This design was run with modified .lib files in place of the original ASAP7 PDK's. Gate delays, capacitances and power were changed (see the excerpt below), so these are not the results of the original ASAP7. The PDK's .lef, .gds and wire RC files are unchanged.

`config.mk`:
```
export PLATFORM = asap7
export DESIGN_NAME = ext_bus_bridge
export DESIGN_NICKNAME = d
export VERILOG_FILES = /design/src/rtl/ext_bus_bridge.sv
export SDC_FILE = /design/constraint.sdc
export NUM_CORES = 1
export LEC_CHECK = 0
export BC_NLDM_LIB_FILES = /design/modified/asap7sc7p5t_AO_RVT_FF_nldm_211120.lib /design/modified/asap7sc7p5t_INVBUF_RVT_FF_nldm_220122.lib /design/modified/asap7sc7p5t_OA_RVT_FF_nldm_211120.lib /design/modified/asap7sc7p5t_SIMPLE_RVT_FF_nldm_211120.lib /design/modified/asap7sc7p5t_SEQ_RVT_FF_nldm_220123.lib
export CAP_MARGIN = 20
export CORE_UTILIZATION = 50
export CORNER = BC
export DETAILED_ROUTE_END_ITERATION = 8
export DONT_BUFFER_PORTS = 1
export PLACE_DENSITY = 0.64
export SLEW_MARGIN = 20
export SYNTH_ARGS = -nofsm -noshare
export SYNTH_HDL_FRONTEND = slang
export SYNTH_SLANG_ARGS = --single-unit
```
`constraint.sdc`:
```
# times in ps, capacitances in fF
create_clock -name clk -period 640 [get_ports clk]
set_input_delay 96 -clock clk [delete_from_list [all_inputs] [get_ports clk]]
set_output_delay 96 -clock clk [all_outputs]
set_load 0.5 [all_outputs]
```
`src/rtl/ext_bus_bridge.sv`:
```
// Bridges one core access at a time onto a valid/ready external bus.
// The core is stalled while the access is outstanding; a watchdog ends accesses the device never acknowledges.
module ext_bus_bridge #(
  parameter int TIMEOUT = 255,
  parameter int CNT_W   = 8
) (
  input  logic        clk,
  input  logic        rst,
  input  logic        ex_en,
  input  logic        req_we,
  input  logic [15:0] req_addr,
  input  logic [31:0] req_wdata,
  output logic        core_stall,
  output logic        rsp_valid,
  output logic [31:0] rsp_rdata,
  output logic        rsp_err,
  output logic        bus_valid,
  output logic        bus_we,
  output logic [15:0] bus_addr,
  output logic [31:0] bus_wdata,
  input  logic        bus_ready,
  input  logic [31:0] bus_rdata
);

  typedef enum logic [1:0] {IDLE, REQ, DONE} state_t;

  // Counter value on the last REQ cycle the device is allowed before the watchdog fires.
  localparam logic [CNT_W-1:0] TO_LAST = (TIMEOUT == 0) ? '0 : CNT_W'(TIMEOUT - 1);
  localparam bit               TO_EN   = (TIMEOUT != 0);

  state_t           state;
  logic [CNT_W-1:0] cnt;
  logic             timeout_hit;

  assign timeout_hit = TO_EN && (cnt == TO_LAST);

  always_ff @(posedge clk or negedge rst) begin
    if (!rst) begin
      state      <= IDLE;
      cnt        <= '0;
      core_stall <= 1'b0;
      rsp_valid  <= 1'b0;
      rsp_rdata  <= '0;
      rsp_err    <= 1'b0;
      bus_valid  <= 1'b0;
      bus_we     <= 1'b0;
      bus_addr   <= '0;
      bus_wdata  <= '0;
    end else begin
      case (state)
        IDLE: begin
          rsp_valid <= 1'b0;
          rsp_err   <= 1'b0;
          if (ex_en) begin
            bus_we     <= req_we;
            bus_addr   <= req_addr;
            bus_wdata  <= req_wdata;
            bus_valid  <= 1'b1;
            core_stall <= 1'b1;
            cnt        <= '0;
            state      <= REQ;
          end
        end
        REQ: begin
          if (cnt != '1) cnt <= cnt + 1'b1;
          // A handshake on the same edge as the watchdog expiry is still a success.
          if (bus_ready) begin
            bus_valid  <= 1'b0;
            core_stall <= 1'b0;
            if (!bus_we) rsp_rdata <= bus_rdata;
            rsp_valid  <= 1'b1;
            rsp_err    <= 1'b0;
            state      <= DONE;
          end else if (timeout_hit) begin
            bus_valid  <= 1'b0;
            core_stall <= 1'b0;
            rsp_rdata  <= 32'hDEAD_BEEF;
            rsp_valid  <= 1'b1;
            rsp_err    <= 1'b1;
            state      <= DONE;
          end
        end
        DONE: begin
          rsp_valid <= 1'b0;
          rsp_err   <= 1'b0;
          state     <= IDLE;
        end
        default: state <= IDLE;
      endcase
    end
  end

endmodule

```
`asap7_excerpts/config.mk`:
```
# Some lines of asap7/config.mk
# The design's config.mk overrides what is set with ?=.
export DONT_USE_CELLS          = *x1p*_ASAP7* *xp*_ASAP7*
export DONT_USE_CELLS          += SDF* ICG*
export IO_PLACER_H             ?= M4
export IO_PLACER_V             ?= M5
export MIN_ROUTING_LAYER       ?= M2
export MIN_CLK_ROUTING_LAYER   ?= M4
export MAX_ROUTING_LAYER       ?= M7
```
`asap7_excerpts/tech.lef`:
```
# Some lines of asap7/lef/asap7_tech_1x_201209.lef
LAYER M1
  TYPE ROUTING ;
  DIRECTION VERTICAL ;
  PITCH 0.036 ;
  WIDTH 0.018 ;
END M1
LAYER M2
  TYPE ROUTING ;
  DIRECTION HORIZONTAL ;
  WIDTH 0.018 ;
  PITCH 0.045 0.036 ;
END M2
LAYER M3
  TYPE ROUTING ;
  DIRECTION VERTICAL ;
  PITCH 0.036 ;
  WIDTH 0.018 ;
END M3
LAYER M4
  TYPE ROUTING ;
  DIRECTION HORIZONTAL ;
  PITCH 0.048 ;
  WIDTH 0.024 ;
END M4
LAYER M5
  TYPE ROUTING ;
  DIRECTION VERTICAL ;
  PITCH 0.048 ;
  WIDTH 0.024 ;
END M5
LAYER M6
  TYPE ROUTING ;
  DIRECTION HORIZONTAL ;
  PITCH 0.064 ;
  WIDTH 0.032 ;
END M6
LAYER M7
  TYPE ROUTING ;
  DIRECTION VERTICAL ;
  PITCH 0.064 ;
  WIDTH 0.032 ;
  TYPE ROUTING ;
  DIRECTION VERTICAL ;
END M7
# Some lines of asap7/lef/asap7sc7p5t_28_R_1x_220121a.lef
SITE asap7sc7p5t
  CLASS CORE ;
  SIZE 0.054 BY 0.270 ;
END asap7sc7p5t
```
`asap7_excerpts/setRC.tcl`:
```
# Some lines of asap7/setRC.tcl
# Resistance in kohm and capacitance in fF, per um of wire. Final timing uses extracted values instead.
set_layer_rc -layer M2 -resistance 4.62311E-02 -capacitance 1.84542E-01
set_layer_rc -layer M3 -resistance 3.63251E-02 -capacitance 1.53955E-01
set_layer_rc -layer M4 -resistance 2.03083E-02 -capacitance 1.89434E-01
set_layer_rc -layer M5 -resistance 1.93005E-02 -capacitance 1.71593E-01
set_layer_rc -layer M6 -resistance 1.18619E-02 -capacitance 1.76146E-01
set_layer_rc -layer M7 -resistance 1.25311E-02 -capacitance 1.47030E-01
set_wire_rc -signal -resistance 3.23151E-02 -capacitance 1.73323E-01
set_wire_rc -clock -resistance 5.13971E-02 -capacitance 1.44549E-01
```
`asap7_excerpts/modified/cells.lib`:
```
/* Modified .lib (not the original ASAP7 values) */
/* Excerpt of the modified library that the flow read. Cells: for some kinds of gate, the type with
   the most instances after synthesis (run 1). Some cells of the worst setup path after layout (run
   1) are included. Delay tables are given for some arcs of that path, cut to the rows and columns
   near its slews and loads. Where several tables fit an arc's edges, the slowest sets its delay;
   tables that set no delay on this path are left out. Further tables are examples, with their first
   few index points only. All files have the units and conditions of the first. Other cells,
   attributes and tables are omitted. */
/* /design/modified/asap7sc7p5t_AO_RVT_FF_nldm_211120.lib (modified) */
library (asap7sc7p5t_AO_RVT_FF_nldm_211120) {
  delay_model : table_lookup;
  capacitive_load_unit (1,ff);
  leakage_power_unit : "1pW";
  time_unit : "1ps";
  voltage_unit : "1V";
  nom_voltage : 0.77;
  lu_table_template (delay_template_7x7_x1) {
    variable_1 : input_net_transition;
    variable_2 : total_output_net_capacitance;
  }
  power_lut_template (power_template_7x7_x1) {
    variable_1 : input_transition_time;
    variable_2 : total_output_net_capacitance;
  }
  cell (AO21x1_ASAP7_75t_R) {
    area : 0.08748;
    leakage_power () {
      value : 63.9718;
    }
    pin (Y) {
      direction : output;
      function : "(A1 * A2) + (B)";
      timing () {
        related_pin : "B";
        timing_sense : positive_unate;
        timing_type : combinational;
        when : "(!A1 * A2)";
        cell_fall (delay_template_7x7_x1) {
          index_1 ("10, 20");
          index_2 ("0.72, 1.44");
          values ( \
            "27.5322, 31.268", \
            "31.1037, 34.8766" \
          );
        }
      }
      internal_power () {
        related_pin : "B";
        when : "(!A1 * !A2)";
        rise_power (power_template_7x7_x1) {
          index_1 ("5, 10, 20");
          index_2 ("0.72, 1.44, 2.88");
          values ( \
            "0.0884397, 0.0926003, 0.0962085", \
            "0.0841932, 0.0876168, 0.0913514", \
            "0.0817068, 0.0848102, 0.0887543" \
          );
        }
      }
    }
    pin (A1) {
      direction : input;
      capacitance : 0.533207;
      rise_capacitance : 0.533207;
      fall_capacitance : 0.525973;
    }
    pin (A2) {
      direction : input;
      capacitance : 0.545389;
      rise_capacitance : 0.545389;
      fall_capacitance : 0.545241;
    }
    pin (B) {
      direction : input;
      capacitance : 0.545638;
      rise_capacitance : 0.539063;
      fall_capacitance : 0.545638;
    }
  }
}
/* /design/modified/asap7sc7p5t_INVBUF_RVT_FF_nldm_220122.lib (modified) */
library (asap7sc7p5t_INVBUF_RVT_FF_nldm_211120) {
  lu_table_template (delay_template_7x7_x1) {
    variable_1 : input_net_transition;
    variable_2 : total_output_net_capacitance;
  }
  cell (BUFx2_ASAP7_75t_R) {
    area : 0.0729;
    leakage_power () {
      value : 106.114;
    }
    pin (Y) {
      direction : output;
      function : "A";
    }
    pin (A) {
      direction : input;
      capacitance : 0.744384;
      rise_capacitance : 0.744384;
      fall_capacitance : 0.743951;
    }
  }
  cell (BUFx3_ASAP7_75t_R) {
    area : 0.08748;
    pin (Y) {
      direction : output;
      function : "A";
      timing () {
        related_pin : "A";
        timing_sense : positive_unate;
        timing_type : combinational;
        cell_fall (delay_template_7x7_x1) {
          index_1 ("80, 160");
          index_2 ("11.52, 23.04, 46.08");
          values ( \
            "40.8426, 50.7741, 70.1456", \
            "51.2402, 61.2321, 80.4704" \
          );
        }
      }
    }
    pin (A) {
      direction : input;
      capacitance : 0.894632;
      rise_capacitance : 0.894442;
      fall_capacitance : 0.894632;
    }
  }
  cell (INVx1_ASAP7_75t_R) {
    area : 0.04374;
    leakage_power () {
      value : 23.1575;
    }
    pin (Y) {
      direction : output;
      function : "!A";
      timing () {
        related_pin : "A";
        timing_sense : negative_unate;
        timing_type : combinational;
        cell_fall (delay_template_7x7_x1) {
          index_1 ("40, 80, 160, 320");
          index_2 ("2.88, 5.76, 11.52");
          values ( \
            "21.8723, 31.8824, 47.8611", \
            "28.1046, 41.6835, 62.0509", \
            "35.8756, 53.6371, 81.2429", \
            "44.7517, 69.0103, 105.947" \
          );
        }
      }
    }
    pin (A) {
      direction : input;
      capacitance : 0.813622;
      rise_capacitance : 0.813577;
      fall_capacitance : 0.813622;
    }
  }
}
/* /design/modified/asap7sc7p5t_OA_RVT_FF_nldm_211120.lib (modified) */
library (asap7sc7p5t_OA_RVT_FF_nldm_211120) {
  lu_table_template (delay_template_7x7_x1) {
    variable_1 : input_net_transition;
    variable_2 : total_output_net_capacitance;
  }
  cell (OA211x2_ASAP7_75t_R) {
    area : 0.11664;
    pin (Y) {
      direction : output;
      function : "(A1 * B * C) + (A2 * B * C)";
      timing () {
        related_pin : "C";
        timing_sense : positive_unate;
        timing_type : combinational;
        when : "(A1 * A2 * B)";
        cell_fall (delay_template_7x7_x1) {
          index_1 ("40, 80");
          index_2 ("1.44, 2.88");
          values ( \
            "53.493, 57.4997", \
            "70.0139, 74.2769" \
          );
        }
      }
    }
    pin (A1) {
      direction : input;
      capacitance : 0.492461;
      rise_capacitance : 0.488341;
      fall_capacitance : 0.492461;
    }
    pin (A2) {
      direction : input;
      capacitance : 0.519081;
      rise_capacitance : 0.518761;
      fall_capacitance : 0.519081;
    }
    pin (B) {
      direction : input;
      capacitance : 0.397685;
      rise_capacitance : 0.397685;
      fall_capacitance : 0.391565;
    }
    pin (C) {
      direction : input;
      capacitance : 0.407008;
      rise_capacitance : 0.407008;
      fall_capacitance : 0.399619;
    }
  }
  cell (OA222x2_ASAP7_75t_R) {
    area : 0.17496;
    leakage_power () {
      value : 137.914;
    }
    pin (Y) {
      direction : output;
      function : "(A1 * B1 * C1) + (A1 * B1 * C2) + (A1 * B2 * C1) + (A1 * B2 * C2) + (A2 * B1 * C1) + (A2 * B1 * C2) + (A2 * B2 * C1) + (A2 * B2 * C2)";
    }
    pin (A1) {
      direction : input;
      capacitance : 0.594092;
      rise_capacitance : 0.593914;
      fall_capacitance : 0.594092;
    }
    pin (A2) {
      direction : input;
      capacitance : 0.554519;
      rise_capacitance : 0.54735;
      fall_capacitance : 0.554519;
    }
    pin (B1) {
      direction : input;
      capacitance : 0.553396;
      rise_capacitance : 0.553396;
      fall_capacitance : 0.547151;
    }
    pin (B2) {
      direction : input;
      capacitance : 0.511948;
      rise_capacitance : 0.510717;
      fall_capacitance : 0.511948;
    }
    pin (C1) {
      direction : input;
      capacitance : 0.556591;
      rise_capacitance : 0.556591;
      fall_capacitance : 0.550063;
    }
    pin (C2) {
      direction : input;
      capacitance : 0.526207;
      rise_capacitance : 0.525277;
      fall_capacitance : 0.526207;
    }
  }
}
/* /design/modified/asap7sc7p5t_SIMPLE_RVT_FF_nldm_211120.lib (modified) */
library (asap7sc7p5t_SIMPLE_RVT_FF_nldm_250407) {
  lu_table_template (delay_template_7x7) {
    variable_1 : input_net_transition;
    variable_2 : total_output_net_capacitance;
  }
  power_lut_template (power_template_7x7) {
    variable_1 : input_transition_time;
    variable_2 : total_output_net_capacitance;
  }
  cell (AND2x2_ASAP7_75t_R) {
    area : 0.08748;
    cell_leakage_power : 92.3034;
    leakage_power () {
      value : 92.3034;
    }
    pin (Y) {
      direction : output;
      function : "(A * B)";
      timing () {
        related_pin : "A";
        timing_sense : positive_unate;
        timing_type : combinational;
        cell_rise (delay_template_7x7) {
          index_1 ("5, 10");
          index_2 ("1.44, 2.88, 5.76");
          values ( \
            "24.1887, 28.3305, 35.4752", \
            "25.8032, 29.9411, 37.0763" \
          );
        }
      }
      internal_power () {
        related_pin : "B";
        rise_power (power_template_7x7) {
          index_1 ("5, 10");
          index_2 ("1.44, 2.88, 5.76");
          values ( \
            "0.398457, 0.411763, 0.42457", \
            "0.392432, 0.404063, 0.418166" \
          );
        }
      }
    }
    pin (A) {
      direction : input;
      capacitance : 0.52594;
      rise_capacitance : 0.52594;
      fall_capacitance : 0.515439;
    }
    pin (B) {
      direction : input;
      capacitance : 0.53662;
      rise_capacitance : 0.535809;
      fall_capacitance : 0.53662;
    }
  }
  cell (NAND2x1_ASAP7_75t_R) {
    area : 0.08748;
    cell_leakage_power : 70.1019;
    leakage_power () {
      value : 70.1019;
    }
    pin (Y) {
      direction : output;
      function : "(!A) + (!B)";
      timing () {
        related_pin : "A";
        timing_sense : negative_unate;
        timing_type : combinational;
        cell_rise (delay_template_7x7) {
          index_1 ("5, 10");
          index_2 ("0.72, 1.44");
          values ( \
            "7.83249, 9.85477", \
            "9.48792, 11.5223" \
          );
        }
      }
    }
    pin (A) {
      direction : input;
      capacitance : 1.23004;
      rise_capacitance : 1.23004;
      fall_capacitance : 1.19165;
    }
    pin (B) {
      direction : input;
      capacitance : 1.23183;
      rise_capacitance : 1.22999;
      fall_capacitance : 1.23183;
    }
  }
  cell (NOR2x1_ASAP7_75t_R) {
    area : 0.08748;
    cell_leakage_power : 58.2586;
    leakage_power () {
      value : 58.2586;
    }
    pin (Y) {
      direction : output;
      function : "(!A * !B)";
      timing () {
        related_pin : "A";
        timing_sense : negative_unate;
        timing_type : combinational;
        cell_rise (delay_template_7x7) {
          index_1 ("5, 10, 20");
          index_2 ("0.72, 1.44, 2.88");
          values ( \
            "8.92376, 11.4083, 16.2677", \
            "10.5267, 13.0905, 17.9742", \
            "12.5917, 15.6485, 21.0751" \
          );
        }
      }
    }
    pin (A) {
      direction : input;
      capacitance : 0.980496;
      rise_capacitance : 0.947475;
      fall_capacitance : 0.980496;
    }
    pin (B) {
      direction : input;
      capacitance : 0.993771;
      rise_capacitance : 0.993771;
      fall_capacitance : 0.992007;
    }
  }
  cell (OR3x1_ASAP7_75t_R) {
    area : 0.08748;
    cell_leakage_power : 79.3593;
    leakage_power () {
      value : 79.3593;
    }
    pin (Y) {
      direction : output;
      function : "(A) + (B) + (C)";
      timing () {
        related_pin : "B";
        timing_sense : positive_unate;
        timing_type : combinational;
        cell_fall (delay_template_7x7) {
          index_1 ("20, 40");
          index_2 ("11.52, 23.04");
          values ( \
            "64.4769, 98.6797", \
            "69.5292, 103.768" \
          );
        }
      }
    }
    pin (A) {
      direction : input;
      capacitance : 0.640621;
      rise_capacitance : 0.640621;
      fall_capacitance : 0.639418;
    }
    pin (B) {
      direction : input;
      capacitance : 0.600923;
      rise_capacitance : 0.589431;
      fall_capacitance : 0.600923;
    }
    pin (C) {
      direction : input;
      capacitance : 0.633343;
      rise_capacitance : 0.6205;
      fall_capacitance : 0.633343;
    }
  }
  cell (TIEHIx1_ASAP7_75t_R) {
    area : 0.04374;
    cell_leakage_power : 0.735119;
    leakage_power () {
      value : 0.735119;
    }
    pin (H) {
      direction : output;
      function : "1";
    }
  }
}
/* /design/modified/asap7sc7p5t_SEQ_RVT_FF_nldm_220123.lib (modified) */
library (asap7sc7p5t_SEQ_RVT_FF_nldm_220123) {
  lu_table_template (delay_template_7x7) {
    variable_1 : input_net_transition;
    variable_2 : total_output_net_capacitance;
  }
  power_lut_template (passive_power_template_7x1) {
    variable_1 : input_transition_time;
  }
  cell (DFFASRHQNx1_ASAP7_75t_R) {
    area : 0.37908;
    leakage_power () {
      value : 242.152;
    }
    pin (QN) {
      direction : output;
      function : "IQN";
      timing () {
        related_pin : "CLK";
        timing_sense : non_unate;
        timing_type : rising_edge;
        cell_rise (delay_template_7x7) {
          index_1 ("10, 20, 40");
          index_2 ("5.76, 11.52");
          values ( \
            "97.1909, 125.076", \
            "101.772, 129.646", \
            "108.41, 136.273" \
          );
        }
      }
    }
    pin (CLK) {
      direction : input;
      capacitance : 0.447805;
      rise_capacitance : 0.447805;
      fall_capacitance : 0.447633;
      internal_power () {
        when : "(!D * !RESETN * !SETN * !QN)";
        rise_power (passive_power_template_7x1) {
          index_1 ("5, 10, 20");
          values ( \
            "0.291015, 0.286804, 0.282726" \
          );
        }
      }
    }
    pin (D) {
      direction : input;
      capacitance : 0.554852;
      rise_capacitance : 0.554852;
      fall_capacitance : 0.552255;
    }
    pin (RESETN) {
      direction : input;
      capacitance : 0.714589;
      rise_capacitance : 0.714589;
      fall_capacitance : 0.71227;
    }
    pin (SETN) {
      direction : input;
      capacitance : 1.03637;
      rise_capacitance : 1.03428;
      fall_capacitance : 1.03637;
    }
    ff (IQN,IQNN) {
      clear : "!SETN";
      clocked_on : "CLK";
      next_state : "!D";
      preset : "!RESETN";
    }
  }
}
```
(results with the modified .lib)
The excerpt's cells in the synthesized netlist (run 1) --
Cells by type:
- DFFASRHQNx1 | number 94, area of all instances 35.634 um2
- INVx1 | number 91, area of all instances 3.980 um2
- AND2x2 | number 59, area of all instances 5.161 um2
- AO21x1 | number 52, area of all instances 4.549 um2
- NAND2x1 | number 30, area of all instances 2.624 um2
- OA222x2 | number 24, area of all instances 4.199 um2
- BUFx2 | number 20, area of all instances 1.458 um2
- OR3x1 | number 7, area of all instances 0.612 um2
- OA211x2 | number 4, area of all instances 0.467 um2
- NOR2x1 | number 4, area of all instances 0.350 um2
- BUFx3 | number 1, area of all instances 0.087 um2
- TIEHIx1 | number 1, area of all instances 0.044 um2
- other types (15) | number 30, area of all instances 3.878 um2
- all cells | number 417, area of all instances 63.044 um2

Worst setup path after layout (run 1), arc by arc --
Loads are pin plus wire capacitance. Wire resistance can move a delay away from a plain table lookup.
Start of the path: kind register -> register, launch clock arrival 53.1 ps
Arcs:
- DFFASRHQNx1 | arc CLK to QN, transitions rise to rise, input wire delay 0.0 ps, slew at the input 19.7 ps, fanout 8, load 6.97 fF, arc delay 107.3 ps, arrival at the output 160.4 ps
- INVx1 | arc A to Y, transitions rise to fall, input wire delay 0.4 ps, slew at the input 87.6 ps, fanout 4, load 3.14 fF, arc delay 30.0 ps, arrival at the output 190.7 ps
- OR3x1 | arc B to Y, transitions fall to fall, input wire delay 0.3 ps, slew at the input 40.0 ps, fanout 17, load 13.09 fF, arc delay 71.9 ps, arrival at the output 262.9 ps
- BUFx3 | arc A to Y, transitions fall to fall, input wire delay 3.6 ps, slew at the input 95.0 ps, fanout 42, load 29.00 fF, arc delay 49.5 ps, arrival at the output 316.0 ps
- OA211x2 | arc C to Y, transitions fall to fall, input wire delay 4.4 ps, slew at the input 66.0 ps, fanout 1, load 0.59 fF, arc delay 61.8 ps, arrival at the output 382.2 ps
- AO21x1 | arc B to Y, transitions fall to fall, input wire delay 0.0 ps, slew at the input 14.2 ps, fanout 1, load 0.59 fF, arc delay 28.4 ps, arrival at the output 410.6 ps
End of the path: data arrival time 410.7 ps, data required time 687.8 ps, setup slack 277.1 ps

(results with the modified .lib)
==> flow_summary_export.csv, run 1 <==
group,metric,value,unit
sta,period_needed,362.9,ps
clock_tree,cts_resized,0,
synth,synth_seq_cells,94,
placement,postPlaceCellArea,68.06,um2
synth,synth_cell_types,27,
detailed_routing,vias,4185,
synth,dominantRegCellSynth,"DFFASRHQNx1",
clock_tree,holdBufCountCts,0,
power,powerDensity,10290,mW/mm2
critical_path,critPathSlowestCell,"DFFASRHQNx1",
detailed_routing,avgViaCountPerCell,7.093,
clock_tree,clkSlewWorstSetupHoldPaths,21,ps
status,status,"finished clean",
floorplanning,die_y,13.23,um
sta,finalSetupViolCount,0,
detailed_routing,drc,0,
detailed_routing,drt-total-wl,1305,um
final_layout,drive_gt1_frac,0.2421,
detailed_routing,wl_per_cell,2.212,um
synth,ys_async_sr_fraction,1.000,
grt,grt_use_total,0.08859,
floorplanning,die_w,13.23,um
power,total_power,721.3,uW
placement,dp_slack,274.4,ps
critical_path,cp-end-kind,"flip-flop",
sta,clock_skew,3.662,ps
clock_tree,root_buffer,"BUFx4",
sta,worst_slack,277.1,ps
critical_path,reg2reg_depth,5,
detailed_routing,dr.pass1.iters,4,
sta,tightest_slew,198.2,ps
synth,syn_area_per_cell,0.1512,um2
critical_path,crit_family,"flip-flops",
critical_path,r2r_end,"cnt[0]",
synth,yosysMostFrequentCell,"DFFASRHQNx1",
detailed_routing,final_antenna_net_count,0,
placement,dp.cells,572,
sta,hold_viol_final,0,
clock_tree,htreeDepth,3,
detailed_routing,drt-initial-drc-count,122,
sta,period_share,0.5670,
critical_path,rr_startpoint,"state[0]",
power,peakVddDrop,5151,uV
sta,hold_ws,5.064,ps
placement,dp_hpwl,931.3,um
critical_path,cp.arrival,411,ps
sta,relSlewSlack,0.3807,
critical_path,cpPeakStageDelay,107,ps
synth,synth_common_cells,"DFFASRHQNx1 (94), INVx1 (91), AND2x2 (59)",
critical_path,critPathMaxFanout,42,
critical_path,critPathBufInv,2,
critical_path,path_cells,"INVx1, OR3x1, BUFx3, OA211x2, AO21x1",
clock_tree,cts_tree,"built",
hold_path,hp-class,"in2async",
synth,synthCells,417,
final_layout,finish.instance_area,70.12,um2
critical_path,cp.required,688,ps
floorplanning,num_rows,41,
final_layout,fin_cells,590,
grt,grt_pass1_vias,3682,
critical_path,worst_setup_path_start_kind,"flip-flop",
floorplanning,die-area,175.0,um2
clock_tree,cts_setup_buffers,0,
floorplanning,core_area,123.7,um2
clock_tree,clk_latency,54,ps
clock_tree,cts-buffers-inserted,9,
job,max_cap_viol_count,0,
sta,setup_tns,0,ps
final_layout,diodes,0,
final_layout,syn2layout_area_growth,11.22,%
critical_path,critPathKind,"reg2reg",
power,p_leak,31.47,nW
synth,synth_top_area_share,0.5652,
final_layout,fin_nets,588,
sta,drv_slew,0,
synth,ys_seq_area_frac,0.5652,
synth,yosys-top-cells-area,"DFFASRHQNx1 (57%), AND2x2 (8.2%), AO21x1 (7.2%), OA222x2 (6.7%), INVx1 (6.3%)",
synth,synth_top_cell_by_area,"DFFASRHQNx1",
synth,ys_warn_count,1,
synth,synth.cell_area,63.04,um2
grt,grt-ovfl-total,0,
grt,grt_pass1_wl,1956,um
placement,place_congestion,0.5389,
floorplanning,ios,170,
critical_path,r2r_slack,277,ps
placement,numPortBuffers,0,
grt,grt_max_degree,95,
clock_tree,clock-sinks,94,
sta,rsz0062_at_grt,"false",
final_layout,final_util,0.5666,
clock_tree,clockBufferDepth,2,
floorplanning,start_util,0.5095,
sta,fmax,2756,MHz
[flip-flops by register name (all words and copies together) (netlist names)]
register,cells
bus_addr,16
bus_valid,1
bus_wdata,32
bus_we,1
cnt,8
rsp_err,1
rsp_rdata,32
rsp_valid,1
state,2
[layout by cell type, fill, tap and decap left out, drive strengths merged, types with 4 or more instances in the layout]
| cell type | n |
|---|---|
| NOR2 | 5 |
| OAI21 | 4 |
| OA211 | 4 |
| OA222 | 24 |
| DFFASRHQN | 94 |
| BUF | 19 |
| AND2 | 59 |
| INV | 91 |
| AND3 | 4 |
| OR3 | 7 |
| NAND2 | 30 |
| TIEHI | 94 |
| AO21 | 52 |
| AO221 | 8 |
[worst max-delay path by stage]
stage | depth (start not counted) | startpoint | end | slack [ps]
4_1_cts | 5 | state[0] | cnt[0] | 274
5_1_grt | 5 | state[0] | cnt[0] | 261
6_report | 5 | state[0] | cnt[0] | 277
2_1_floorplan | 5 | cnt[4] | rsp_rdata[28] | 326
3_3_place_gp | 3 | bus_ready | rsp_rdata[6] | 276
3_5_place_dp | 3 | bus_ready | rsp_rdata[7] | 274
[layout make-up]
class	count	area (um2)
tie cells	94	4.112
clock buffers	16	1.764
flip-flops and latches	94	35.63
fillers	652	53.63
repair buffers	3	0.3791
multi-input cells	210	21.86
well taps	82	2.391
inverters	91	3.980
[cells by family (layout without fill, tap and decap cells)]
| group | count (synthesis) | in the layout | synth area share |
|---|---|---|---|
| AND/OR/NAND/NOR | 112 | 112 | 0.1600 |
| buffers and inverters | 112 | 110 | 0.08765 |
| AO/OA/AOI/OAI | 98 | 98 | 0.1864 |
| flip-flops | 94 | 94 | 0.5652 |
| other | 1 | 94 | 0.0006938 |
[where the power goes]
group,internal (mW),total (mW),leakage [nW],switching [mW]
logic,0.115,0.251,16.4,0.135
registers,0.293,0.347,13.5,0.0546
clock network,0.0547,0.123,1.64,0.0686
[routing by layer]
metal	part of all wire	GRT usage	routed length, um	vias to the layer above
M7	0	0	0	-
M6	0	0	0	0
M5	0.11	0.06131	139	0
M4	0.11	0.03913	149	130
M3	0.43	0.1518	557	324
M2	0.35	0.1948	458	2296
M1	-	-	-	1435
Power figures use the tool's default switching activity.
==> run 2, diff against run 1 <==
--- a/config.mk
+++ b/config.mk
@@ -11,7 +11,7 @@
 export CORNER = BC
 export DETAILED_ROUTE_END_ITERATION = 8
 export DONT_BUFFER_PORTS = 1
-export PLACE_DENSITY = 0.64
+export PLACE_DENSITY = 0.66
 export SLEW_MARGIN = 20
 export SYNTH_ARGS = -nofsm -noshare
 export SYNTH_HDL_FRONTEND = slang
==> constraint.sdc (replaced) <==
# times in ps, capacitances in fF
create_clock -name clk -period 290 [get_ports clk]
set_input_delay 43.5 -clock clk [delete_from_list [all_inputs] [get_ports clk]]
set_output_delay 43.5 -clock clk [all_outputs]
set_load 0.5 [all_outputs]
(results with the modified .lib)
==> run 2 against run 1 <==
Against the previous run:
- sequential power up 120%
- total power is 120% higher
- via count is 4.7% higher
- final area is 5.3% higher
- setup slack worse by 270 ps
- fmax up 29%
- first-iteration DRC count decreased by 12%
- critical path depth fell by 1
- utilization rose by 3.0 points
- cell count up 8.5%
- non-clock buffer count is 49 higher
- critical path type unchanged
- largest cell class unchanged
==> flow_summary_export.csv, run 2 (same netlist as run 1, synthesis figures left out) <==
group,metric,value,unit
grt,grt_util_m2,0.2077,
clock_tree,clkSlewWorstSetupHoldPaths,21,ps
critical_path,critPathMaxFanout,12,
power,total_power,1.597,mW
floorplanning,die_w,13.23,um
sta,clock_skew,3.393,ps
final_layout,diodes,0,
detailed_routing,wl_per_cell,2.084,um
sta,finalSetupViolCount,0,
sta,relSlewSlack,0.3602,
detailed_routing,drt-initial-drc-count,107,
detailed_routing,drt-total-wl,1334,um
critical_path,rr_startpoint,"cnt[5]",
floorplanning,core_area,123.7,um2
status,status,"finished clean",
clock_tree,clock-sinks,94,
clock_tree,cts_setup_buffers,0,
sta,hold_viol_final,0,
critical_path,cp.required,322,ps
hold_path,hold_depth,2,
detailed_routing,drc,0,
clock_tree,cts_tree,"built",
sta,period_needed,280.6,ps
sta,rsz0062_at_grt,"false",
clock_tree,clockBufferDepth,2,
critical_path,cp.arrival,312,ps
sta,hold_ws,3.639,ps
final_layout,fin_cells,640,
sta,period_share,0.9676,
power,powerDensity,21640,mW/mm2
sta,tightest_slew,204.7,ps
placement,numPortBuffers,0,
critical_path,reg2reg_depth,4,
hold_path,worstHoldStart,"bus_rdata[23]",
floorplanning,ios,170,
placement,place_congestion,0.5327,
power,p_leak,34.97,nW
critical_path,r2r_slack,9,ps
placement,dp.cells,585,
sta,drv_slew,0,
placement,dp_hpwl,939.7,um
floorplanning,die-area,175.0,um2
hold_path,hold-path-endpoint,"rsp_rdata[23]",
grt,grt_util_m3,0.1639,
final_layout,drive_gt1_frac,0.3082,
detailed_routing,avgViaCountPerCell,6.845,
sta,fmax,3564,MHz
final_layout,fin_nets,638,
grt,grt_use_total,0.09264,
grt,grt_max_degree,63,
grt,grt_pass1_vias,3980,
critical_path,r2r_end,"rsp_rdata[15]",
grt,grt-ovfl-total,0,
floorplanning,start_util,0.5095,
detailed_routing,final_antenna_net_count,0,
clock_tree,htreeDepth,3,
clock_tree,root_buffer,"BUFx4",
grt,grt_pass1_wl,2055,um
detailed_routing,vias,4381,
final_layout,biggestRegsByFlops,"bus_wdata: 32 flops, rsp_rdata: 32 flops, bus_addr: 16 flops",
grt,grt_most_used_layer,"M2",
job,max_cap_viol_count,0,
final_layout,syn2layout_area_growth,17.09,%
hold_path,hp-class,"in2reg",
critical_path,critPathKind,"reg2reg",
floorplanning,num_rows,41,
grt,m4_usage,0.03418,
detailed_routing,dr.pass1.iters,4,
final_layout,mostFrequentLayoutCells,"DFFASRHQNx1 (94), TIEHIx1 (94), INVx1 (91)",
clock_tree,cts-buffers-inserted,9,
critical_path,worst_setup_path_start_kind,"flip-flop",
final_layout,final_util,0.5966,
critical_path,cp-end-kind,"flip-flop",
power,peakVddDrop,9961,uV
floorplanning,die_y,13.23,um
clock_tree,clk_latency,54,ps
==> run 2: cell count changes in the layout (fill, tap and decap cells not counted), sizes merged <==
| cell | change |
|---|---|
| INV | +2 |
| NOR2 | +1 |
| BUF | +47 |
==> run 2: worst max-delay path, stage by stage, from the launching register on <==
cell	delay, ps
DFFASRHQNx1	78
OR4x2	48
OR5x2	56
NOR2x2	32
OA222x2	42
==> run 2: area by class of cell <==
cell class,instances,area [um2]
clock buffers,14,1.414
clock inverters,2,0.1458
fillers,686,49.92
inverters,91,3.980
multi-input cells,211,21.99
flip-flops and latches,94,35.63
well taps,82,2.391
tie cells,94,4.112
repair buffers,52,4.155
==> run 2: how the worst max path moves through the flow <==
| stage | startpoint | end | slack, ps | depth (start not counted) |
|---|---|---|---|---|
| after detailed placement | cnt[5] | rsp_rdata[19] | 4 | 4 |
| after global routing | state[0] | rsp_rdata[10] | 2 | 3 |
| after global placement | cnt[7] | rsp_rdata[16] | 8 | 4 |
| final | cnt[5] | rsp_rdata[15] | 9 | 4 |
| after CTS | cnt[5] | rsp_rdata[10] | -1 | 4 |
| after floorplan | cnt[4] | rsp_rdata[28] | -12 | 5 |
==> run 2: through the flow <==
step | worst slack, ps | setup TNS [ps] | instance area [um2]
after global placement | 7.661 | 0 | 69.24
after floorplan | -12.03 | -253.5 | 67.24
after CTS | -0.9772 | -3.478 | 73.60
final | 9.383 | 0 | 73.82
after detailed placement | 4.331 | 0 | 69.24
after global routing | 2.157 | 0 | 73.82
==> run 2: where the power goes <==
group          leakage, nW  switching (mW)  total [mW]  internal (mW)
clock                 1.37           0.151       0.252          0.101
sequential            13.5           0.118       0.765          0.647
combinational         20.1           0.316       0.580          0.264
==> run 2: what timing repair did <==
item / in CTS / in global routing
cloned: 0 / 1
hold buffers: 37 / 1
endpoints found under the setup margin: 10 / 24
hold endpoints to repair: 127 / 1
==> run 2: metal layers <==
metal / part of all wire / wire length [um] / up-vias
M1: - / - / 1536
M2: 0.35 / 463 / 2346
M5: 0.098 / 131 / 4
M6: 0 / 0 / 2
M4: 0.12 / 156 / 122
M3: 0.44 / 583 / 371
M7: 0 / 0 / -
==> run 3, diff against run 2 <==
--- a/config.mk
+++ b/config.mk
@@ -11,6 +11,7 @@
 export CORNER = BC
 export DETAILED_ROUTE_END_ITERATION = 8
 export DONT_BUFFER_PORTS = 1
+export GPL_TIMING_DRIVEN = 0
 export PLACE_DENSITY = 0.66
 export SLEW_MARGIN = 20
 export SYNTH_ARGS = -nofsm -noshare
(results with the modified .lib)
==> run 3 against run 2 <==
Against the previous run:
- final area is 1.1% higher
- sequential share of layout area down 0.54 points
- clock skew rose by 0.16 ps
- critical path type unchanged
- critical endpoint unchanged
==> flow_summary_export.csv, run 3 (same netlist as run 1, synthesis figures left out) <==
group,metric,value,unit
status,status,"finished clean",
sta,hold_viol_final,0,
placement,dp_hpwl,965.5,um
power,powerDensity,21420,mW/mm2
job,max_cap_viol_count,0,
power,switchingPower,589.5,uW
clock_tree,clockBufferDepth,2,
critical_path,r2r_slack,0.2,ps
clock_tree,cts_tree,"built",
sta,period_needed,289.8,ps
critical_path,cp.arrival,322,ps
detailed_routing,vias,4467,
critical_path,reg2reg_depth,5,
critical_path,critPathMaxFanout,10,
hold_path,hp-class,"in2reg",
power,p_int,1.010,mW
sta,period_share,0.9994,
floorplanning,die_w,13.23,um
critical_path,path_cells,"OR4x2, OR5x2, NOR2x2, BUFx6f, OA222x2",
sta,finalSetupViolCount,0,
final_layout,biggestRegsByFlops,"bus_wdata: 32 flops, rsp_rdata: 32 flops, bus_addr: 16 flops",
sta,fmax,3450,MHz
sta,clock_skew,3.555,ps
detailed_routing,drc,0,
final_layout,final_util,0.6033,
floorplanning,ios,170,
critical_path,critPathBufInv,1,
final_layout,fin_cells,653,
detailed_routing,final_antenna_net_count,0,
power,seq_power_share,0.477,
critical_path,rr_startpoint,"cnt[6]",
final_layout,fin_nets,651,
grt,grt_pass1_wl,2065,um
grt,grt_max_degree,65,
sta,relSlewSlack,0.7078,
floorplanning,die_y,13.23,um
floorplanning,die-area,175.0,um2
clock_tree,clkSlewWorstSetupHoldPaths,22,ps
placement,place_congestion,0.5230,
grt,grt-ovfl-total,0,
final_layout,syn2layout_area_growth,18.41,%
critical_path,cp-end-kind,"flip-flop",
power,combPwrFrac,0.368,
hold_path,hold_depth,2,
hold_path,worstHoldStart,"bus_rdata[10]",
clock_tree,clk_latency,54,ps
sta,drv_slew,0,
placement,dp.cells,592,
final_layout,diodes,0,
final_layout,fillCellCount,686,
floorplanning,start_util,0.5095,
grt,grt_use_total,0.09199,
critical_path,crit_family,"simple AND/OR/NAND/NOR gates",
detailed_routing,dr.pass1.iters,4,
placement,numPortBuffers,0,
detailed_routing,drt-initial-drc-count,91,
critical_path,worst_setup_path_start_kind,"flip-flop",
clock_tree,htreeDepth,3,
critical_path,critPathSlowestCell,"DFFASRHQNx1",
detailed_routing,wl_per_cell,2.038,um
final_layout,mostFrequentLayoutCells,"DFFASRHQNx1 (94), TIEHIx1 (94), INVx1 (91)",
critical_path,critPathKind,"reg2reg",
detailed_routing,avgViaCountPerCell,6.841,
grt,grt_pass1_vias,4076,
clock_tree,root_buffer,"BUFx4",
final_layout,finish.instance_area,74.65,um2
power,p_leak,35.83,nW
floorplanning,num_rows,41,
placement,postPlaceCellArea,69.63,um2
floorplanning,core_area,123.7,um2
critical_path,cpPeakStageDelay,78,ps
critical_path,cp.required,322,ps
sta,tightest_slew,93.49,ps
clock_tree,clock-sinks,94,
clock_tree,cts-buffers-inserted,9,
sta,rsz0062_at_grt,"true",
final_layout,regArea,35.63,um2
critical_path,r2r_end,"rsp_rdata[15]",
power,p_sw_frac,0.3687,
final_layout,drive_gt1_frac,0.3240,
final_layout,multi_input_area,21.84,um2
power,pwr-share-clk,0.155,
power,peakVddDrop,10590,uV
hold_path,hold-path-endpoint,"rsp_rdata[10]",
detailed_routing,drt-total-wl,1331,um
## run 3: changes by cell type in the layout (fill, tap and decap cells not counted)
cell and change:
BUFx2 +19, BUFx3 -5, BUFx4f +1, BUFx5 -2, BUFx6f +1, NOR2x2 -1
## run 3: area by class of cell
cell class	instances	share of cell area
flip-flops and latches	94	0.4773
multi-input cells	210	0.2926
tie cells	94	0.05508
inverters	91	0.05332
repair buffers	45	0.04688
well taps	82	0.03203
plain buffers	21	0.02246
clock buffers	14	0.01836
clock inverters	2	0.001953
## run 3: power by group through the flow
stage	clock network (mW)	registers [mW]	logic [mW]
detailed placement	0	0.777	0.568
global placement	0	0.775	0.560
finish	0.247	0.763	0.589
global route	0.264	0.774	0.627
CTS	0.251	0.766	0.590
floorplan	0	0.765	0.492
## run 3: worst max-delay path by stage
stage                               end  slack [ps]  startpoint  cells past startpoint
after CTS                 rsp_rdata[19]         -13      cnt[4]                      6
after global routing      rsp_rdata[19]          -7      cnt[4]                      5
after global placement    rsp_rdata[16]         -26      cnt[4]                      5
final                     rsp_rdata[15]         0.2      cnt[6]                      5
after floorplan           rsp_rdata[28]         -12      cnt[4]                      5
after detailed placement  rsp_rdata[15]         -29      cnt[4]                      5
## run 3: per-stage QoR
stage               setup slack, ps  TNS (ps)  total power, mW  hold slack, ps
floorplan                    -12.03    -253.5            1.257           14.93
global placement             -26.25    -663.8            1.335           18.17
detailed placement           -29.15    -750.9            1.345           16.14
CTS                          -13.04    -251.2            1.607           2.063
global route                 -6.735    -99.37            1.665          0.3773
finish                       0.1829         0            1.599           2.933
## run 3: per-layer routing
metal,global-route usage,wire (um),vias up,share of wire
M2,0.2052,466,2389,0.35
M5,0.06270,142,4,0.11
M6,0,0,0,0
M3,0.1587,562,370,0.42
M7,0,0,-,0
M1,-,-,1561,-
M4,0.03733,160,143,0.12
## run 3: repair_timing
item | in CTS | in global routing
pin swaps | 3 | 3
endpoints found under the hold margin | 127 | 0
hold buffers | 37 | 0
setup buffers | 7 | 2
endpoints found under the setup margin | 34 | 84
